[config.mk]
export PLATFORM = asap7
export DESIGN_NAME = aes_sh_ct_out_buffer
export DESIGN_NICKNAME = d
export VERILOG_FILES = /design/src/rtl/aes_sh_ct_out_buffer.sv
export SDC_FILE = /design/constraint.sdc
export NUM_CORES = 2
export LEC_CHECK = 0
export ABC_AREA = 1
export CAP_MARGIN = 15
export CORE_MARGIN = 2
export CORE_UTILIZATION = 55
export CORNER = TC
export DETAILED_ROUTE_END_ITERATION = 12
export DONT_BUFFER_PORTS = 1
export PLACE_DENSITY = 0.73
export SKIP_LAST_GASP = 1
export SLEW_MARGIN = 15
export SYNTH_ARGS = -nofsm -noshare
export SYNTH_HDL_FRONTEND = slang
export SYNTH_SLANG_ARGS = --single-unit
[constraint.sdc]
# times in ps, capacitances in fF
create_clock -name clk -period 7570 [get_ports clk]
set_clock_uncertainty 20 [all_clocks]
set_input_delay 1135.5 -clock clk [delete_from_list [all_inputs] [get_ports clk]]
set_output_delay 1135.5 -clock clk [all_outputs]
set_load 0.5 [all_outputs]
[src/rtl/aes_sh_ct_out_buffer.sv]
// aes_sh_ct_out_buffer
// Purpose: buffers masked AES-128 ciphertext sharings from the round core in a
// small FIFO of whole blocks. Each block is streamed out as four 32-bit masked
// words (ciphertext bits 127:96 first) over a valid/ready handshake. Entries
// are zeroed share-wise once they are drained.
// Ports:
//   clk, rst          clock, asynchronous active-high reset
//   cipher_valid      one-cycle capture strobe from the AES core
//   sh_ciphertext     128*d masked ciphertext, shares of bit i at [i*d +: d]
//   space_avail       at least one free entry (gates the core's valid_in)
//   out_valid/ready   output word handshake
//   out_sh_word       32*d masked word, zero while out_valid is low
//   out_last          fourth word of a block
//   fill_level        occupied entries (0..DEPTH)
//   overflow          sticky dropped-block flag, cleared by clr_overflow
// Optional: defining AES_SH_CT_UNMASK_OUT_EN adds out_word, the registered
// share recombination of the current word (debug/KAT only).
module aes_sh_ct_out_buffer #(
    parameter int unsigned d     = 2,
    parameter int unsigned DEPTH = 2
) (
    input  logic              clk,
    input  logic              rst,
    input  logic              cipher_valid,
    input  logic [128*d-1:0]  sh_ciphertext,
    output logic              space_avail,
    output logic              out_valid,
    input  logic              out_ready,
    output logic [32*d-1:0]   out_sh_word,
    output logic              out_last,
    output logic [2:0]        fill_level,
    output logic              overflow,
    input  logic              clr_overflow
`ifdef AES_SH_CT_UNMASK_OUT_EN
    ,
    output logic [31:0]       out_word
`endif
);

    localparam int unsigned PTR_W = (DEPTH > 1) ? $clog2(DEPTH) : 1;
    localparam int unsigned BLK_W = 128 * d;
    localparam int unsigned WRD_W = 32 * d;

    logic [BLK_W-1:0] r_mem [DEPTH];
    logic [PTR_W-1:0] r_wr;
    logic [PTR_W-1:0] r_rd;
    logic [1:0]       r_beat;
    logic [2:0]       r_fill;
    logic             r_ovf;
    logic             r_out_valid;
    logic             r_out_last;
    logic             r_space;
    logic [WRD_W-1:0] r_word;

    logic [BLK_W-1:0] w_mem_nxt [DEPTH];
    logic [BLK_W-1:0] w_entry;
    logic [PTR_W-1:0] w_wr_nxt;
    logic [PTR_W-1:0] w_rd_nxt;
    logic [1:0]       w_beat_nxt;
    logic [2:0]       w_fill_nxt;
    logic             w_ovf_nxt;
    logic [WRD_W-1:0] w_word_nxt;
    logic             w_xfer;
    logic             w_pop;
    logic             w_full;
    logic             w_push;

    function automatic logic [PTR_W-1:0] ptr_inc(input logic [PTR_W-1:0] p);
        return (p == PTR_W'(DEPTH - 1)) ? '0 : p + PTR_W'(1);
    endfunction

    // Next-state: handshake, zero-on-pop, capture (capture overrides zeroing
    // when both hit the same entry), occupancy and overflow.
    always_comb begin
        w_mem_nxt  = r_mem;
        w_wr_nxt   = r_wr;
        w_rd_nxt   = r_rd;
        w_beat_nxt = r_beat;
        w_fill_nxt = r_fill;
        w_ovf_nxt  = r_ovf;
        w_word_nxt = '0;

        w_xfer = (r_fill != 3'd0) && out_ready;
        w_pop  = w_xfer && (r_beat == 2'd3);
        w_full = (r_fill == 3'(DEPTH));
        w_push = cipher_valid && (!w_full || w_pop);

        if (w_xfer) begin
            w_beat_nxt = r_beat + 2'd1;
        end
        if (w_pop) begin
            w_mem_nxt[r_rd] = '0;
            w_rd_nxt        = ptr_inc(r_rd);
        end
        if (w_push) begin
            w_mem_nxt[r_wr] = sh_ciphertext;
            w_wr_nxt        = ptr_inc(r_wr);
        end

        case ({w_push, w_pop})
            2'b10:   w_fill_nxt = r_fill + 3'd1;
            2'b01:   w_fill_nxt = r_fill - 3'd1;
            default: w_fill_nxt = r_fill;
        endcase

        // Set has priority over clear.
        if (clr_overflow) begin
            w_ovf_nxt = 1'b0;
        end
        if (cipher_valid && !w_push) begin
            w_ovf_nxt = 1'b1;
        end

        // Word that becomes current after this edge.
        w_entry = w_mem_nxt[w_rd_nxt];
        if (w_fill_nxt != 3'd0) begin
            case (w_beat_nxt)
                2'd0:    w_word_nxt = w_entry[96*d +: WRD_W];
                2'd1:    w_word_nxt = w_entry[64*d +: WRD_W];
                2'd2:    w_word_nxt = w_entry[32*d +: WRD_W];
                default: w_word_nxt = w_entry[0    +: WRD_W];
            endcase
        end
    end

    // State and registered outputs.
    always_ff @(posedge clk or posedge rst) begin
        if (rst) begin
            for (int i = 0; i < int'(DEPTH); i++) begin
                r_mem[i] <= '0;
            end
            r_wr        <= '0;
            r_rd        <= '0;
            r_beat      <= 2'd0;
            r_fill      <= 3'd0;
            r_ovf       <= 1'b0;
            r_out_valid <= 1'b0;
            r_out_last  <= 1'b0;
            r_space     <= 1'b1;
            r_word      <= '0;
        end else begin
            r_mem       <= w_mem_nxt;
            r_wr        <= w_wr_nxt;
            r_rd        <= w_rd_nxt;
            r_beat      <= w_beat_nxt;
            r_fill      <= w_fill_nxt;
            r_ovf       <= w_ovf_nxt;
            r_out_valid <= (w_fill_nxt != 3'd0);
            r_out_last  <= (w_fill_nxt != 3'd0) && (w_beat_nxt == 2'd3);
            r_space     <= (w_fill_nxt < 3'(DEPTH));
            r_word      <= w_word_nxt;
        end
    end

    assign space_avail = r_space;
    assign out_valid   = r_out_valid;
    assign out_last    = r_out_last;
    assign out_sh_word = r_word;
    assign fill_level  = r_fill;
    assign overflow    = r_ovf;

`ifdef AES_SH_CT_UNMASK_OUT_EN
    logic [31:0] w_unmask_nxt;
    logic [31:0] r_unmask;

    // Share recombination of the upcoming word; zero word gives zero.
    always_comb begin
        w_unmask_nxt = '0;
        for (int i = 0; i < 32; i++) begin
            w_unmask_nxt[i] = ^w_word_nxt[i*d +: d];
        end
    end

    always_ff @(posedge clk or posedge rst) begin
        if (rst) begin
            r_unmask <= '0;
        end else begin
            r_unmask <= w_unmask_nxt;
        end
    end

    assign out_word = r_unmask;
`endif

endmodule

==> Flow_metrics.wiki <==
{| class="wikitable"
! Metric !! Value
|-
| Vias in the first global route || 34,900
|-
| Number of instances in the synthesized netlist || 4,345
|-
| Final WL || 14.5 mm
|-
| Count of input and output buffers || 0
|-
| Count of cell instances traversed by the critical path || 10
|-
| Final period util || 21.5%
|-
| RSZ-0062 raised after global routing || false
|-
| Worst-path cell with the longest stage delay || BUFx3_ASAP7_75t_R
|-
| Routability congestion estimate || 0.582
|-
| Cell Count, Final, Fillers Out || 4,983
|-
| Cell accounting for the most synthesized area || DFFASRHQNx1_ASAP7_75t_R
|-
| HP Class || reg2reg
|-
| Number of sinks driven by the clock tree || 587
|-
| Top-Level Pins || 332
|-
| Die Outline Area || 1290 µm²
|-
| Pin count of the biggest net entering global routing || 133
|-
| Top-count cell post-synth || NOR2x1_ASAP7_75t_R
|-
| Total power per unit cell area || 1050 nW/µm²
|-
| Number of cells in the design after placement || 4,909
|-
| Area contributors post-synth || DFFASRHQNx1_ASAP7_75t_R (40%), NOR2x1_ASAP7_75t_R (18%), AO21x1_ASAP7_75t_R (16%)
|-
| Data arrival time of the critical path || 1690 ps
|-
| Tot GR Track Use || 13.0%
|-
| Origin of the worst setup path || out_ready
|-
| HPWL reported at the end of detailed placement || 9.38 mm
|-
| Area of the multi-input gates || 292 µm²
|-
| Number of hold-slack violations in the final timing report || 0
|-
| Top_reg_cell synth || DFFASRHQNx1_ASAP7_75t_R
|-
| Mean cell area of the mapped netlist || 0.129 µm²
|-
| Max Fanout on Critical Path || 97
|-
| Count of instances resized after the clock tree is built || 0
|-
| Time the worst path needs with I/O delays and setup || 1630 ps
|-
| Final ANT Viol Nets || 0
|-
| Count of filler cells inserted in the layout || 5,468
|-
| Master cell of the clock root buffer || BUFx8_ASAP7_75t_R
|-
| Drt first-iter violations || 966
|-
| Number of remaining DRC errors || 0
|-
| Max Clock Freq || 613 MHz
|-
| Leftover overflow at the end of global routing || 0
|-
| Cell area after technology mapping || 560 µm²
|-
| Largest buffer count on any clock path || 3
|-
| Critical path's top delay family || buffers and inverters
|-
| Clock tree from TritonCTS || built
|-
| P&R area growth vs syn || 5.38%
|-
| CP Cell Sequence || AOI211x1 > NOR3x1 > BUFx3 > BUFx6f > BUFx6f > NOR2x1 > OAI21x1 > AOI21x1 > NOR2x1 > AOI21x1
|-
| Most numerous cell types in the synthesized netlist || NOR2x1_ASAP7_75t_R (1,157), AO21x1_ASAP7_75t_R (1,026), DFFASRHQNx1_ASAP7_75t_R (587)
|-
| Clk slew on worst S/H paths || 17 ps
|-
| Count of hold-fix buffers inserted at cts || 0
|-
| Cell Rows || 117
|-
| Die height || 35.9 µm
|-
| Critical path startpoint category || primary input
|-
| Maximum capacitance violations || 0
|-
| Number of CTS-inserted buffers || 36
|-
| Flop and latch count out of synthesis || 587
|-
| Wire length of the first global-routing pass || 21.4 mm
|-
| LEAKAGE || 365 nW
|-
| Antenna diode count || 0
|-
| Number of vias per cell || 8.02
|-
| Core occupancy in the finished layout || 58.7%
|-
| Largest stage delay on the critical path || 88 ps
|-
| Setup Buffers After CTS || 0
|-
| Sequential cell area || 223 µm²
|-
| Worst setup path end || out_sh_word[13]$_DFF_PP0_
|-
| Critical Path Sink Type || flop
|-
| H-Tree Depth || 2
|-
| Relative slew slack || 15.9%
|-
| Post-synth top area share || 39.7%
|-
| Worst reg-to-reg setup slack || 6797 ps
|-
| Fin. max-slew vios || 0
|-
| Yosys warnings || 1
|-
| Starting density of the core || 55.7%
|-
| Die Width || 35.9 µm
|-
| Worst IR Drop VDD || 0.618 mV
|-
| Standard cell core area || 1000 µm²
|-
| Critical path type || in2reg
|-
| Worst path buffer plus inverter count || 3
|-
| Count of TritonRoute iterations in the first routing pass || 4
|-
| Share of layout cells above drive strength 1 || 3.13%
|-
| Sum of negative setup slack || 0 ps
|-
| Data required time of the worst path || 7630 ps
|-
| Number of distinct library cells after synthesis || 28
|-
| Final #Nets || 4,926
|-
| Run status || complete, no violations
|-
| Startpoint of the most critical register-to-register path || r_rd$_DFF_PP0_
|-
| Endpoint of the most critical register-to-register path || out_sh_word[56]$_DFF_PP0_
|-
| Portion of the post-synthesis area used by sequential elements || 39.7%
|-
| Number of endpoints failing setup at the final stage || 0
|-
| Worst-Margin Slew || 269 ps
|-
| Routed wirelength normalized by instance count || 2.91 µm
|-
| Clock latency on the worst-skew pair || 97 ps
|-
| Worst reg2reg path depth || 10
|-
| Post-synth ARST share || 100%
|-
| Total vias in the final route || 40,000
|}
## per-stage QoR
step	area (µm²)	hold slack (ps)	setup WS [ps]	power (mW)
2_1_floorplan	586	35.7	4191	0.509
6_report	590	38.9	5940	0.621
5_1_grt	590	40.8	5934	0.643
4_1_cts	586	38.2	5957	0.615
3_3_place_gp	571	38.0	5867	0.539
3_5_place_dp	571	37.4	5859	0.541
## sequential cells by signal, summed over array words and instances (netlist names), 2 cells and up
register and cells:
r_mem 512, out_sh_word 64, fill_level 3, r_beat 2
## cell families after synthesis
logic type	count (synthesis)	synth area share (%)
adders and majority gates	1	0.0364
xor gates and xnor gates	5	0.143
other	1	0.00781
buffers and inverters	712	8.08
and+or+nand+nor	1173	18.5
DFF	587	39.7
AOI/OAI and AO/OA	1866	33.5
## area by class of cell
class	count	area share, %
Multi-Input combinational cell	3045	49.5
Sequential cell	587	37.7
Tie cell	587	4.35
Inverter	340	2.56
Clock buffer	57	2.46
Timing Repair Buffer	67	1.86
Tap cell	293	1.45
Clock inverter	7	0.0988
## report_power, final
part | switching [mW] | leakage, nW | internal [mW]
clock network | 0.0341 | 23.0 | 0.0403
registers | 0.0129 | 98.1 | 0.149
logic | 0.249 | 244 | 0.136
total | 0.296 | 365 | 0.325
## worst min-delay path by stage
stage                               from                   end  slack (ps)  cells after the start
floorplan           overflow$_DFFE_PP0P_  overflow$_DFFE_PP0P_          36                      1
global placement    overflow$_DFFE_PP0P_  overflow$_DFFE_PP0P_          38                      1
detailed placement  overflow$_DFFE_PP0P_  overflow$_DFFE_PP0P_          37                      1
CTS                 overflow$_DFFE_PP0P_  overflow$_DFFE_PP0P_          38                      1
global route        overflow$_DFFE_PP0P_  overflow$_DFFE_PP0P_          41                      1
finish              overflow$_DFFE_PP0P_  overflow$_DFFE_PP0P_          39                      1
## cell usage in the layout, fill, tap and decap left out, drive strengths merged
cell          n
OAI22         1
NOR3          3
NAND2         4
INV         347
DFFASRHQN   587
NOR2       1159
AND2          2
OAI21       516
NAND3         4
XOR2          5
OR3           1
AOI211        1
BUF         124
AOI21       322
FA            1
TIEHI       587
AO21       1026
## per-layer routing
| metal | GRT usage (%) | wire length (µm) |
|---|---|---|
| M7 | 0 | 0 |
| M6 | 0 | 0 |
| M5 | 4.17 | 737 |
| M4 | 5.80 | 2200 |
| M3 | 25.4 | 6910 |
| M2 | 28.9 | 4640 |
No activity file was read; power rests on OpenSTA's default activity.
